### config.mk
export PLATFORM = asap7
export DESIGN_NAME = uart_frame_decoder
export DESIGN_NICKNAME = d
export VERILOG_FILES = /design/src/rtl/uart_pkg.sv /design/src/rtl/axis_skid2.sv /design/src/rtl/uart_frame_decoder.sv
export SDC_FILE = /design/constraint.sdc
export NUM_CORES = 1
export LEC_CHECK = 0
export BUFFER_PORTS_ARGS = -buffer_cell BUFx2_ASAP7_75t_R
export CAP_MARGIN = 30
export CORE_ASPECT_RATIO = 0.8
export CORE_UTILIZATION = 60
export CORNER = BC
export CTS_CLUSTER_SIZE = 10
export DETAILED_ROUTE_END_ITERATION = 7
export PLACE_DENSITY = 0.85
export SYNTH_ARGS = -nofsm -noshare
export SYNTH_HDL_FRONTEND = slang
export SYNTH_SLANG_ARGS = --single-unit
### constraint.sdc
# times in ps, capacitances in fF
create_clock -name i_clk -period 227 [get_ports i_clk]
set_input_delay 45.4 -clock i_clk [delete_from_list [all_inputs] [get_ports i_clk]]
set_output_delay 45.4 -clock i_clk [all_outputs]
set_load 5 [all_outputs]
### src/rtl/uart_pkg.sv
// ============================================================================
// Module   : uart_pkg
// Brief    : Shared types and error codes for the UART frame decoder.
// Revision : 1.0
// ============================================================================
`default_nettype none

package uart_pkg;
  typedef enum logic [2:0] {
    IDLE  = 3'd0,
    LEN   = 3'd1,
    DATA  = 3'd2,
    CHK   = 3'd3,
    ABORT = 3'd4
  } t_frm_state;

  localparam logic [1:0] ERR_LEN = 2'd1;
  localparam logic [1:0] ERR_CHK = 2'd2;
  localparam logic [1:0] ERR_TMO = 2'd3;
endpackage

`default_nettype wire

### src/rtl/axis_skid2.sv
// ============================================================================
// Module   : axis_skid2
// Brief    : 2-entry AXIS buffer, {tuser,tlast,tdata} payload, free count out.
// Revision : 1.0
// ============================================================================
`default_nettype none

module axis_skid2 (
  input  logic       i_clk,
  input  logic       i_rst,
  input  logic       i_push,
  input  logic [9:0] i_push_data,
  input  logic       i_pop_ready,
  output logic       o_valid,
  output logic [9:0] o_data,
  output logic [1:0] o_free,
  output logic [1:0] o_free_next
);
  logic [1:0] r_cnt;
  logic [9:0] r_d0;
  logic [9:0] r_d1;
  logic       w_pop;
  logic       w_push;
  logic [1:0] w_cnt_pop;
  logic [1:0] w_cnt_next;

  always_comb begin
    w_pop       = (r_cnt != 2'd0) && i_pop_ready;
    w_cnt_pop   = r_cnt - {1'b0, w_pop};
    w_push      = i_push && (w_cnt_pop != 2'd2);
    w_cnt_next  = w_cnt_pop + {1'b0, w_push};
    o_free      = 2'd2 - r_cnt;
    o_free_next = 2'd2 - w_cnt_next;
    o_valid     = (r_cnt != 2'd0);
    o_data      = r_d0;
  end

  // Head entry only changes on a pop or a push into an empty buffer, so the
  // presented beat stays stable while stalled.
  always_ff @(posedge i_clk) begin
    if (i_rst) begin
      r_cnt <= 2'd0;
      r_d0  <= 10'd0;
      r_d1  <= 10'd0;
    end else begin
      r_cnt <= w_cnt_next;
      if (w_pop) r_d0 <= r_d1;
      if (w_push) begin
        if (w_cnt_pop == 2'd0) r_d0 <= i_push_data;
        else                   r_d1 <= i_push_data;
      end
    end
  end
endmodule

`default_nettype wire

### src/rtl/uart_frame_decoder.sv
// ============================================================================
// Module   : uart_frame_decoder
// Brief    : Extracts SOF/LEN/payload/CHK frames from a byte stream to AXIS.
// Revision : 1.0
// ============================================================================
`default_nettype none

module uart_frame_decoder
  import uart_pkg::*;
#(
  parameter logic [7:0]  SOF_BYTE     = 8'hA5,
  parameter int unsigned MAX_LEN      = 64,
  parameter int unsigned TIMEOUT_CLKS = 100000
) (
  input  logic        i_clk,
  input  logic        i_rst,
  input  logic        i_s_axis_tvalid,
  input  logic [7:0]  i_s_axis_tdata,
  output logic        o_s_axis_tready,
  input  logic        i_m_axis_tready,
  output logic        o_m_axis_tvalid,
  output logic [7:0]  o_m_axis_tdata,
  output logic        o_m_axis_tlast,
  output logic        o_m_axis_tuser,
  output logic        o_frm_ok,
  output logic        o_frm_err,
  output logic [1:0]  o_err_code,
  output logic [15:0] o_drop_cnt
);
  localparam int unsigned TW = $clog2(TIMEOUT_CLKS + 1);
  localparam logic [7:0]    c_max_len  = 8'(MAX_LEN);
  localparam logic [TW-1:0] c_tmo_last = TW'(TIMEOUT_CLKS - 1);

  t_frm_state  r_state;
  logic [7:0]  r_rem;
  logic [7:0]  r_chk;
  logic [7:0]  r_hold;
  logic        r_hold_full;
  logic [TW-1:0] r_tmo;
  logic [15:0] r_drop_cnt;
  logic        r_frm_ok;
  logic        r_frm_err;
  logic [1:0]  r_err_code;
  logic        r_s_tready;

  logic        w_push;
  logic [9:0]  w_push_data;
  logic        w_skid_valid;
  logic [9:0]  w_skid_data;
  logic [1:0]  w_free;
  logic [1:0]  w_free_next;
  logic        w_abort_done;
  logic        w_hunt;

  always_comb begin
    w_push       = 1'b0;
    w_push_data  = 10'd0;
    w_abort_done = (r_state == ABORT) && (!r_hold_full || (w_free != 2'd0));
    w_hunt       = (r_state == IDLE) || w_abort_done;
    case (r_state)
      DATA: if (i_s_axis_tvalid && r_hold_full) begin
        w_push      = 1'b1;
        w_push_data = {2'b00, r_hold};
      end
      CHK: if (i_s_axis_tvalid) begin
        w_push      = 1'b1;
        w_push_data = {(i_s_axis_tdata != r_chk), 1'b1, r_hold};
      end
      ABORT: if (r_hold_full && (w_free != 2'd0)) begin
        w_push      = 1'b1;
        w_push_data = {2'b11, r_hold};
      end
      default: ;
    endcase
  end

  always_ff @(posedge i_clk) begin
    if (i_rst) begin
      r_state     <= IDLE;
      r_rem       <= 8'd0;
      r_chk       <= 8'd0;
      r_hold      <= 8'd0;
      r_hold_full <= 1'b0;
      r_tmo       <= '0;
      r_drop_cnt  <= 16'd0;
      r_frm_ok    <= 1'b0;
      r_frm_err   <= 1'b0;
      r_err_code  <= 2'd0;
      r_s_tready  <= 1'b1;
    end else begin
      r_frm_ok   <= 1'b0;
      r_frm_err  <= 1'b0;
      r_s_tready <= (w_free_next == 2'd2);

      if (r_state == LEN || r_state == DATA || r_state == CHK) begin
        if (i_s_axis_tvalid)            r_tmo <= '0;
        else if (r_tmo == c_tmo_last)   r_state <= ABORT;
        else                            r_tmo <= r_tmo + 1'b1;
      end else begin
        r_tmo <= '0;
      end

      case (r_state)
        LEN: if (i_s_axis_tvalid) begin
          if (i_s_axis_tdata == 8'd0 || i_s_axis_tdata > c_max_len) begin
            r_frm_err  <= 1'b1;
            r_err_code <= ERR_LEN;
            r_state    <= IDLE;
          end else begin
            r_rem   <= i_s_axis_tdata;
            r_chk   <= i_s_axis_tdata;
            r_state <= DATA;
          end
        end
        DATA: if (i_s_axis_tvalid) begin
          r_chk       <= r_chk ^ i_s_axis_tdata;
          r_hold      <= i_s_axis_tdata;
          r_hold_full <= 1'b1;
          r_rem       <= r_rem - 8'd1;
          if (r_rem == 8'd1) r_state <= CHK;
        end
        CHK: if (i_s_axis_tvalid) begin
          r_hold_full <= 1'b0;
          r_state     <= IDLE;
          if (i_s_axis_tdata == r_chk) begin
            r_frm_ok <= 1'b1;
          end else begin
            r_frm_err  <= 1'b1;
            r_err_code <= ERR_CHK;
          end
        end
        ABORT: if (w_abort_done) begin
          r_hold_full <= 1'b0;
          r_frm_err   <= 1'b1;
          r_err_code  <= ERR_TMO;
          r_state     <= IDLE;
        end
        default: ;
      endcase

      // Hunting for SOF; a completing ABORT also consumes its input beat here.
      if (w_hunt && i_s_axis_tvalid) begin
        if (i_s_axis_tdata == SOF_BYTE) r_state <= LEN;
        else if (r_drop_cnt != 16'hFFFF) r_drop_cnt <= r_drop_cnt + 16'd1;
      end
    end
  end

  axis_skid2 u_skid (
    .i_clk       (i_clk),
    .i_rst       (i_rst),
    .i_push      (w_push),
    .i_push_data (w_push_data),
    .i_pop_ready (i_m_axis_tready),
    .o_valid     (w_skid_valid),
    .o_data      (w_skid_data),
    .o_free      (w_free),
    .o_free_next (w_free_next)
  );

  assign o_s_axis_tready = r_s_tready;
  assign o_m_axis_tvalid = w_skid_valid;
  assign o_m_axis_tdata  = w_skid_data[7:0];
  assign o_m_axis_tlast  = w_skid_data[8];
  assign o_m_axis_tuser  = w_skid_data[9];
  assign o_frm_ok        = r_frm_ok;
  assign o_frm_err       = r_frm_err;
  assign o_err_code      = r_err_code;
  assign o_drop_cnt      = r_drop_cnt;
endmodule

`default_nettype wire

==> results of run 1 <==
==> power groups by stage <==
| stage | clock (uW) | combinational (uW) | sequential [uW] |
|---|---|---|---|
| final | 420 | 73.9 | 582 |
| after global routing | 438 | 76.8 | 582 |
| after CTS | 421 | 73.8 | 582 |
| after detailed placement | 0 | 73.6 | 606 |
| after global placement | 0 | 72.6 | 606 |
| after floorplan | 0 | 60.6 | 607 |
==> final cells by class <==
class / count / area [um2]
multi-input cells: 383 / 39.7
fillers: 624 / 39.3
inverters: 82 / 3.59
flip-flops and latches: 88 / 25.7
clock inverters: 6 / 1.05
repair buffers: 79 / 6.46
clock buffers: 10 / 1.36
well taps: 72 / 2.10
==> cells in the final DEF (no fill, tap or decap), drive strengths merged <==
cell     instances
XOR2             8
AO33             1
OR3             21
AOI21           14
AND2            28
AND5             5
BUF             89
OA31             3
INV             86
AND4            16
AOI211           5
NAND2           51
OA21            34
OAI21            9
NOR3             2
AO31             2
XNOR2            1
NAND3            3
OR4             12
CKINVDC          2
OAI22            2
AO32             5
OA22             1
OR5              5
DFFHQN          88
OR2             17
AO211            1
AO21            30
AO221            7
OA211           32
AND3            43
NOR2            22
AO22             2
AOI221           1
==> cell families (layout without fill, tap and decap cells) <==
group / after synthesis / in the layout
flops: 88 / 88
buf+inv: 128 / 177
simple gates: 225 / 225
xor+xnor: 9 / 9
compound gates: 149 / 149
==> state kept, by name (all words and copies together), names as in the netlist, 2 cells and up <==
| signal | cells |
|---|---|
| r_chk | 8 |
| r_hold | 8 |
| r_tmo | 17 |
| r_rem | 8 |
| o_drop_cnt | 16 |
| u_skid.o_data | 10 |
| o_err_code | 2 |
| r_state | 3 |
| u_skid.r_d1 | 10 |
| u_skid.r_cnt | 2 |
==> path summary, 6_finish.rpt <==
check / end / slack [ps] / from
worst max-delay path: o_m_axis_tvalid / 8 / u_skid.r_cnt[0]
worst min-delay path: r_hold[7] / 21 / i_s_axis_tdata[7]
worst max register to register: u_skid.r_d1[5] / 13 / r_state[0]
worst min register to register: o_drop_cnt[7] / 39 / o_drop_cnt[7]
==> per-layer routing <==
| layer | global-route usage [%] | vias to the layer above | wire length (um) |
|---|---|---|---|
| M1 | - | 2141 | - |
| M4 | 2.93 | 36 | 118 |
| M7 | 0 | - | 0 |
| M6 | 0 | 0 | 0 |
| M3 | 21.2 | 294 | 666 |
| M5 | 2.34 | 0 | 28 |
| M2 | 22.0 | 2835 | 519 |
==> critical path, stage by stage, from the launching register on <==
cell      delay [ps]
DFFHQNx1          41
BUFx3             21
NAND2x1           14
BUFx3             22
BUFx2             23
==> through the flow <==
| step | std cells | utilization (%) | setup slack [ps] | hold WS (ps) | cell area (um2) |
|---|---|---|---|---|---|
| floorplan | 599 | - | 9.29 | 37.0 | 72.9 |
| global placement | 703 | 64.9 | 12.0 | 38.0 | 77.4 |
| detailed placement | 703 | 64.9 | 10.1 | 38.3 | 77.4 |
| CTS | 720 | 67.0 | 7.94 | 19.9 | 79.9 |
| global route | 720 | 67.0 | 0.451 | 17.5 | 79.9 |
| finish | 720 | 67.0 | 8.26 | 21.1 | 79.9 |
==> what timing repair did <==
action                     4_1_cts  5_1_grt
setup endpoints to repair        1        0
setup buffers                    1        0
resized for setup                0        0
==> summary.md, run 1 <==
| Metric | Value |
|---|---|
| Period minus WS final | 219 ps |
| Clk_skew | 3.45 ps |
| Clock transition at path regs | 23 ps |
| DR DRC count | 0 |
| First-pass GRT wire length | 2.24 mm |
| Avg Cell Area, Syn | approximately 0.12 um2 |
| Seq pwr share | 54.1% |
| Clock Latency Late Sink | about 50 ps |
| Synthesized instance count | 599 |
| # setup viols final | 0 |
| Fin. max-slew vios | 0 |
| DR vias | 5306 |
| Synth unique cells | 38 |
| Switching share of power | 26.5% |
| Post-synthesis adder-cell area fraction | 0% |
| Prevailing post-synth register cell | DFFHQNx1 |
| Hold Violations, Final | 0 |
| Die width | 14.3 um |
| HP Class | primary input to flip-flop |
| CTS root buf | BUFx4 |
| WHS Path Cells | 2 |
| Syn_nets | 611 |
| DRT Pass-1 Iters | 4 |
| Mapped cell area | 72.9 um2 |
| Most frequent cell after synthesis | DFFHQNx1 |
| Critical Path RT | 182 ps |
| Path depth of the worst reg2reg path | 6 |
| Cell Pwr Density | 13500 nW/um2 |
| Sequential area share after synthesis | 35.2% |
| DR WL/cell | 1.85 um |
| CTS Hold Bufs | 0 |
| Synth area leader | DFFHQNx1 |
| CP max FO | 11 |
| Tightest Pin Transition | approximately 77 ps |
| Pint | roughly 800 uW |
| Clk sink count | 88 |
| Largest family of logic cells by synthesized area | simple AND/OR/NAND/NOR gates |
| Final Cycle Share | 96.4% |
| Synth warn | 1 |
| Area share of xor/xnor cells in the synthesized design | 1.98% |
| Initial Util | 61.2% |
| Worst setup SP type | flip-flop |
| Share of cells above drive strength 1 | around 35% |
| Compound-cell area share of the yosys netlist | around a quarter |
| GPL Wtd Cong | ~0.54 |
| Comb pwr share | 6.9% |
| Top cell type's share of synthesized area | 35.2% |
| CTS buffer count | 9 |
| Critical Path AT | approximately 170 ps |
| GRT overflow | 0 |
| Rows | 36 |
| DRT antenna net count | 0 |
| Largest net degree at the start of global routing | 37 |
| Max Root-Sink Buffers | 2 |
| Vias in the first global route | 5016 |
| Setup TNS | 0 ps |
| H-Tree Level Count | 3 |
| Max-slew headroom | 76.0% |
| Simple-Gate Fraction of Synth Area | 28.5% |
| Area of the die | 170 um2 |
| Io pins | 44 |
| RSZ-0062 raised after global routing | no |
| Element type at the critical path end | output pin |
| Post-synth top cells | DFFHQNx1 (88), INVx1 (82), NAND2x1 (51) |
| Port Buffers | 43 |
| Initial detailed-routing violation count | 165 |
| Fmax | about 4600 MHz |
| Avg Vias per Cell | 7.37 |
| # diodes | 0 |
| CTS tree | built |
| Die Span Y | 11.9 um |
| Synth top area cells | DFFHQNx1 (35%), NAND2x1 (6.1%), AND3x1 (5.2%) |
| Total GRT Usage | under 10% |
| Max cap viols | 0 |
| P&R area growth vs syn | 9.52% |
| Total Power | between 1000 and 1500 uW |
| Final wirelength | 1.33 mm |
| Synth Register Bits | slightly below 90 |
| Psw | 286 uW |
| Post-DP HPWL | 964 um |
| CORE AREA | ~120 um2 |
| Clk pwr share | around 40% |
| Status | finished clean |
| Leak pwr | 0.0536 uW |
| Max IR drop VDD | 3860 uV |
| Layout Nets | 655 |
| WS Path Type | flip-flop to output pin |
| FFs w/ async S/R, synth | 0% |
No activity file was read; power rests on OpenSTA's default activity.
==> inputs of run 2 (changes only) <==
--- a/config.mk
+++ b/config.mk
@@ -15,4 +15,6 @@
 export PLACE_DENSITY = 0.85
 export SYNTH_ARGS = -nofsm -noshare
 export SYNTH_HDL_FRONTEND = slang
+export SYNTH_HIERARCHICAL = 1
+export SYNTH_MINIMUM_KEEP_SIZE = 0
 export SYNTH_SLANG_ARGS = --single-unit
==> constraint.sdc (replaced) <==
# times in ps, capacitances in fF
create_clock -name i_clk -period 210 [get_ports i_clk]
set_input_delay 42 -clock i_clk [delete_from_list [all_inputs] [get_ports i_clk]]
set_output_delay 42 -clock i_clk [all_outputs]
set_load 5 [all_outputs]
==> summary.md, run 2 <==
| Metric | Value |
|---|---|
| Status | finished, violations left |
| Failing checks | setup timing |
| Element type at the critical path end | flip-flop |
| Post-DP HPWL | 1.10 mm (+14%) |
| Port Buffers | 43 (unchanged) |
| Area of the multi-input gates | 41.4 um2 (+4.5%) |
| Path depth of the worst reg2reg path | 11 (+5) |
| GRT M3 Usage | 21.4% (+0.26 points) |
| FFs w/ async S/R, synth | 0% (unchanged) |
| Share of cells above drive strength 1 | 36.0% (+1.5 points) |
| Synth top area cells | DFFHQNx1 (35%), AND3x1 (6.5%), NOR2x1 (5.4%) |
| Clock Latency Late Sink | 49 ps (about the same) |
| Largest register FFs | 17 (unchanged) |
| DRT antenna net count | 0 (unchanged) |
| Setup ws final | -17.8 ps (-26.0 ps) |
| DR WL/cell | 1.98 um (+7.0%) |
| Period minus WS final | 228 ps |
| Critical path buffers and inverters | 4 (+1) |
| Cell Pwr Density | 13900 nW/um2 (+3.1%) |
| WHS Endpoint | r_chk[5] |
| Finished Layout Cells | 749 (+4.0%) |
| Critical Path AT | 263 ps (+90 ps) |
| Die width | 14.3 um (+0.12%) |
| DR DRC count | 0 (unchanged) |
| Mapped cell area | 73.1 um2 (+0.28%) |
| M2 Use GR | 25.0% (+3.0 points) |
| Post-route cell area | 85.7 um2 (+7.3%) |
| Most flops, register | r_tmo |
| Max Root-Sink Buffers | 2 (unchanged) |
| Syn_nets | 587 (-3.9%) |
| CTS root buf | BUFx4 |
| Max-slew headroom | 78.7% (+2.8 points) |
| HP Class | primary input to flip-flop |
| GRT overflow | 0 (unchanged) |
| RSZ-0062 raised after global routing | yes |
| Reg-to-reg critical path endpoint | u_skid/r_d1[8] |
| Setup TNS | -346 ps (-346 ps) |
| CTS tree | built |
| Initial Util | 61.1% (-0.098 points) |
| Synth Register Bits | 88 (unchanged) |
| Commonest non-fill, non-tap cell in the layout | DFFHQNx1 |
| WS Path Type | flip-flop to flip-flop |
| Hold Crit Start | i_s_axis_tdata[5] |
| GPL Wtd Cong | 0.582 (+7.1%) |
| CORE AREA | 120 um2 (+0.44%) |
| RR Startpoint | u_skid/r_cnt[1] |
| CP max FO | 6 (-5) |
| Synth warn | 33 (+32) |
| Clk sink count | 88 (unchanged) |
| CTS Hold Bufs | 0 (unchanged) |
| P&R area growth vs syn | 17.2% |
| Clock transition at path regs | 19 ps (-4 ps) |
| M4 global-route usage | 3.14% (+0.21 points) |
| Placed insts | 732 (+4.1%) |
| Top cell type's share of synthesized area | 35.1% (-0.098 points) |
| Critical Path RT | 246 ps (+64 ps) |
| Placed cell areas | 83.0 um2 (+7.2%) |
| DR vias | 5739 (+8.2%) |
| # diodes | 0 (unchanged) |
| WHS Path Cells | 3 (+1) |
| Most frequent cells in the layout | DFFHQNx1 (87), BUFx3 (74), INVx1 (64) |
| # setup viols final | 28 (+28) |
| R2R setup slack | -18 ps (-30 ps) |
| Synth unique cells | 40 (+5.3%) |
| Sequential area share after synthesis | 35.1% (-0.098 points) |
| Final Cycle Share | 108% |
| Hold Violations, Final | 0 (unchanged) |
| Most frequent cell after synthesis | DFFHQNx1 |
| Slowest CP cell | DFFHQNx1 |
| Avg Vias per Cell | 7.66 (+4.0%) |
| CP delay by family, top | compound AO/OA/AOI/OAI gates |
| Busiest metal layer after global routing | M2 |
| Total GRT Usage | 10.8% (+0.79 points) |
| Vias in the first global route | 5243 (+4.5%) |
| H-Tree Level Count | 3 (unchanged) |
| Die Span Y | 11.9 um (+0.11%) |
| Max cap viols | 0 (unchanged) |
| Clk_skew | 3.20 ps (-0.252 ps) |
| Io pins | 44 (unchanged) |
| Fmax | 4390 MHz |
| Tightest Pin Transition | 68.1 ps (-8.86 ps) |
| Initial detailed-routing violation count | 145 (-12%) |
| CP cell instances | XNOR2x2 -> NOR2x2 -> OR3x1 -> OA22x2 -> OA21x2 -> INVx4 -> INVx4 -> BUFx6f -> AO21x2 -> BUFx6f -> AOI221x1 |
| Register area | 25.7 um2 (about the same) |
| Area of the die | 170 um2 (+0.23%) |
| Leak pwr | 0.0594 uW (+11%) |
| Largest net degree at the start of global routing | 36 (-2.7%) |
| Synth area leader | DFFHQNx1 |
| Post-synth top cells | DFFHQNx1 (88), INVx1 (67), AND3x1 (54) |
| DRT Pass-1 Iters | 4 (unchanged) |
| CP max stage delay | 43 ps (+2 ps) |
| Final wirelength | 1.48 mm (+11%) |
| CTS buffer count | 9 (unchanged) |
| Prevailing post-synth register cell | DFFHQNx1 |
| First-pass GRT wire length | 2.42 mm (+7.8%) |
| Max IR drop VDD | 4530 uV (+18%) |
| Avg Cell Area, Syn | 0.127 um2 (+4.5%) |
| Placement Setup Slack | -19.3 ps (-29.4 ps) |
| Worst setup SP type | flip-flop |
| Filler cells | 598 (-4.2%) |
| Synthesized instance count | 575 (-4.0%) |
| Fin. max-slew vios | 0 (unchanged) |
| Layout Nets | 686 (+4.7%) |
| Rows | 36 (unchanged) |
## run 2: worst register-to-register path, delay by kind of cell (launching register included)
family	cells	stage delay (ps)
compound gates	4	72
buf+inv	4	44
flops	1	43
simple gates	2	29
xor+xnor	1	27
## run 2: how the worst max path moves through the flow
stage | from | end | slack (ps) | cells after the start
2_1_floorplan | u_skid/r_cnt[0] | o_s_axis_tready | -50 | 15
3_3_place_gp | u_skid/r_cnt[0] | u_skid/o_data[3] | -13 | 10
3_5_place_dp | u_skid/r_cnt[1] | u_skid/o_data[6] | -19 | 10
4_1_cts | u_skid/r_cnt[0] | u_skid/r_d1[2] | -15 | 12
5_1_grt | u_skid/r_cnt[0] | u_skid/r_d1[3] | -23 | 11
6_report | u_skid/r_cnt[1] | u_skid/r_d1[8] | -18 | 11
## run 2: metal layers
metal  vias up  share of wire [%]  routed length, um
M3         354                 49                725
M5           0                2.6                 38
M6           0                  0                  0
M1        2238                  -                  -
M7           -                  0                  0
M2        3102                 38                561
M4          45                 11                159
## run 2: per-stage QoR
step	power [uW]	utilization [%]	hold WS, ps
after floorplan	702	-	39.8
after global placement	725	69.3	41.3
after detailed placement	726	69.3	41.1
after CTS	1190	71.4	21.1
after global routing	1210	71.6	21.0
final	1190	71.6	22.7
## run 2: logic make-up (layout without fill, tap and decap cells)
family | after synthesis | after routing | share of synthesized area [%]
simple gates | 233 | 233 | 29.8
compound gates | 132 | 132 | 23.5
buf+inv | 108 | 210 | 8.55
flops | 88 | 88 | 35.1
xor+xnor | 14 | 14 | 3.09
## run 2: timing repair
| item | in CTS | in global routing |
|---|---|---|
| setup buffers | 2 | 1 |
| pin swaps | 2 | 4 |
| resized for setup | 6 | 4 |
| endpoints found under the setup margin | 23 | 32 |
## run 2: where the power goes
group	internal, uW	switching [uW]	leakage (uW)	total (uW)
Sequential	629	1.07	0.0145	630
Clock	273	216	0.00191	488
Combinational	29.1	42.2	0.0430	71.3
Total	931	259	0.0594	1190
## run 2: final cells by class
| class | count | share of cell area [%] |
|---|---|---|
| Timing Repair Buffer | 127 | 13.0 |
| Sequential cell | 88 | 30.0 |
| Clock buffer | 14 | 2.53 |
| Tap cell | 72 | 2.45 |
| Multi-Input combinational cell | 379 | 48.3 |
| Inverter | 69 | 3.74 |
==> inputs of run 3 (changes only) <==
--- a/config.mk
+++ b/config.mk
@@ -7,7 +7,8 @@
 export LEC_CHECK = 0
 export BUFFER_PORTS_ARGS = -buffer_cell BUFx2_ASAP7_75t_R
 export CAP_MARGIN = 30
-export CORE_ASPECT_RATIO = 0.8
+export CORE_ASPECT_RATIO = 0.9
+export CORE_MARGIN = 2
 export CORE_UTILIZATION = 60
 export CORNER = BC
 export CTS_CLUSTER_SIZE = 10
==> summary.md, run 3 (synthesis results as in run 2) <==
| Metric | Value |
|---|---|
| DR DRC count | 0 (unchanged) |
| Final wirelength | 1.53 mm (+3.4%) |
| Hold Violations, Final | 0 (unchanged) |
| DR WL M3 | 791 um (+9.1%) |
| DR WL/cell | 2.03 um (+2.7%) |
| CTS root buf | BUFx4 |
| Period minus WS final | 228 ps (+0.237 ps) |
| Clock Latency Late Sink | 49 ps (about the same) |
| Initial Util | 61.7% (+0.57 points) |
| CP max FO | 7 (+1) |
| Fin. max-slew vios | 0 (unchanged) |
| Share of cells above drive strength 1 | 36.1% (+0.094 points) |
| CTS buffer count | 9 (unchanged) |
| GPL Wtd Cong | 0.573 (-1.4%) |
| Layout Nets | 685 (-0.15%) |
| Max Root-Sink Buffers | 2 (unchanged) |
| Die width | 15.6 um (+9.0%) |
| RSZ-0062 raised after global routing | yes |
| Element type at the critical path end | flip-flop |
| H-Tree Level Count | 3 (unchanged) |
| P&R area growth vs syn | 17.2% (about the same) |
| Placement Setup Slack | -20.6 ps (-1.32 ps) |
| Critical Path RT | 247 ps (about the same) |
| WS Path Type | flip-flop to flip-flop |
| Post-DP HPWL | 1.12 mm (+1.6%) |
| Total Power | 1110 uW (-6.4%) |
| Cell Pwr Density | 13000 nW/um2 (-6.4%) |
| Die Span Y | 14.5 um (+22%) |
| Clock transition at path regs | 20 ps (about the same) |
| CTS Hold Bufs | 0 (unchanged) |
| Port Buffers | 43 (unchanged) |
| DRT antenna net count | 0 (unchanged) |
| Wl on M2 | 585 um (+4.3%) |
| Final Cycle Share | 109% (+0.11 points) |
| Leak pwr | 0.0589 uW (-0.85%) |
| Critical Path AT | 265 ps (about the same) |
| Largest register FFs | 17 (unchanged) |
| Commonest non-fill, non-tap cell in the layout | DFFHQNx1 |
| CORE AREA | 119 um2 (-0.93%) |
| Setup ws final | -18.0 ps (-0.237 ps) |
| Vias in the first global route | 5258 (+0.29%) |
| Setup TNS | -302 ps (+44.1 ps) |
| Filler cells | 600 (+0.33%) |
| Clk sink count | 88 (unchanged) |
| HP Class | primary input to flip-flop |
| Fmax | 4390 MHz (-0.10%) |
| Hold_ws | 15.5 ps (-7.18 ps) |
| # diodes | 0 (unchanged) |
| Most frequent cells in the layout | DFFHQNx1 (86), BUFx3 (74), INVx1 (64) |
| DR vias | 5704 (-0.61%) |
| Fin util | 72.3% (+0.66 points) |
| R2R setup slack | -18 ps (about the same) |
| CTS tree | built |
| First-pass GRT wire length | 2.48 mm (+2.6%) |
| Avg Vias per Cell | 7.56 (-1.3%) |
| Rows | 38 (+5.6%) |
| GRT overflow | 0 (unchanged) |
| Area of the die | 226 um2 (+33%) |
| Tightest Pin Transition | 66.0 ps (-2.08 ps) |
| Clk_skew | 3.30 ps (+0.0964 ps) |
| Initial detailed-routing violation count | 159 (+9.7%) |
| DRT Pass-1 Iters | 4 (unchanged) |
| Largest net degree at the start of global routing | 40 (+11%) |
| Max-slew headroom | 79.4% (+0.65 points) |
| Failing checks | setup timing |
| Most flops, register | r_tmo |
| # setup viols final | 25 (-11%) |
| Max cap viols | 0 (unchanged) |
| Worst setup SP type | flip-flop |
| Max IR drop VDD | 4160 uV (-8.3%) |
| Total GRT Usage | 8.15% (-2.6 points) |
| WL M4 | 123 um (-23%) |
| Status | finished, violations left |
| Io pins | 44 (unchanged) |
[run 3: final timing paths]
kind / start / to / cells after the start
setup / recovery: u_skid/r_cnt[1] / u_skid/r_d1[6] / 11
hold reg to reg: u_skid/r_d1[5] / u_skid/r_d1[5] / 1
hold / removal: i_rst / r_state[2] / 3
setup reg to reg: u_skid/r_cnt[1] / u_skid/r_d1[6] / 11
[run 3: routing by layer]
layer | share of wire, % | global-route usage (%) | vias to the layer above
M2 | 38 | 18.0 | 3110
M4 | 8.0 | 2.46 | 45
M5 | 2.2 | 1.76 | 0
M6 | 0 | 0 | 0
M7 | 0 | 0 | -
M1 | - | - | 2239
M3 | 52 | 17.1 | 310
[run 3: stage by stage]
| stage | area, um2 | cells |
|---|---|---|
| 2_1_floorplan | 73.5 | 575 |
| 3_3_place_gp | 82.7 | 732 |
| 3_5_place_dp | 82.7 | 732 |
| 4_1_cts | 85.2 | 752 |
| 5_1_grt | 85.7 | 754 |
| 6_report | 85.7 | 754 |
[run 3: final cells by class]
class                      instances  area (um2)  area share (%)
clock inverter                     2       0.423           0.493
multi-input combinational        379        41.6            48.5
inverter                          69        3.21            3.74
tap                               76        2.22            2.59
timing repair buffer             126        11.0            12.8
sequential                        88        25.7            30.0
clock buffer                      14        1.57            1.84
[run 3: worst max-delay path, stage by stage, from the launching register on]
cell      delay [ps]
DFFHQNx1          44
XNOR2x2           25
NOR2x1             7
OR3x1             21
OA22x2            21
OA21x2            17
INVx4              9
INVx4              7
BUFx6f            12
AO21x2            20
BUFx6f            16
AOI221x1          13
[run 3: where the power goes]
| group | switching (uW) | leakage [uW] | internal (uW) | total [uW] |
|---|---|---|---|---|
| sequential | 1.07 | 0.0146 | 629 | 630 |
| clock | 229 | 0.00139 | 183 | 412 |
| combinational | 42.4 | 0.0430 | 29.1 | 71.5 |
[run 3: timing repair]
item / CTS / global route
setup endpoints to repair: 24 / 40
pin swaps: 4 / 8
setup buffers: 4 / 1
cloned: 0 / 1
endpoints found under the hold margin: 0 / 0
resized for setup: 3 / 11
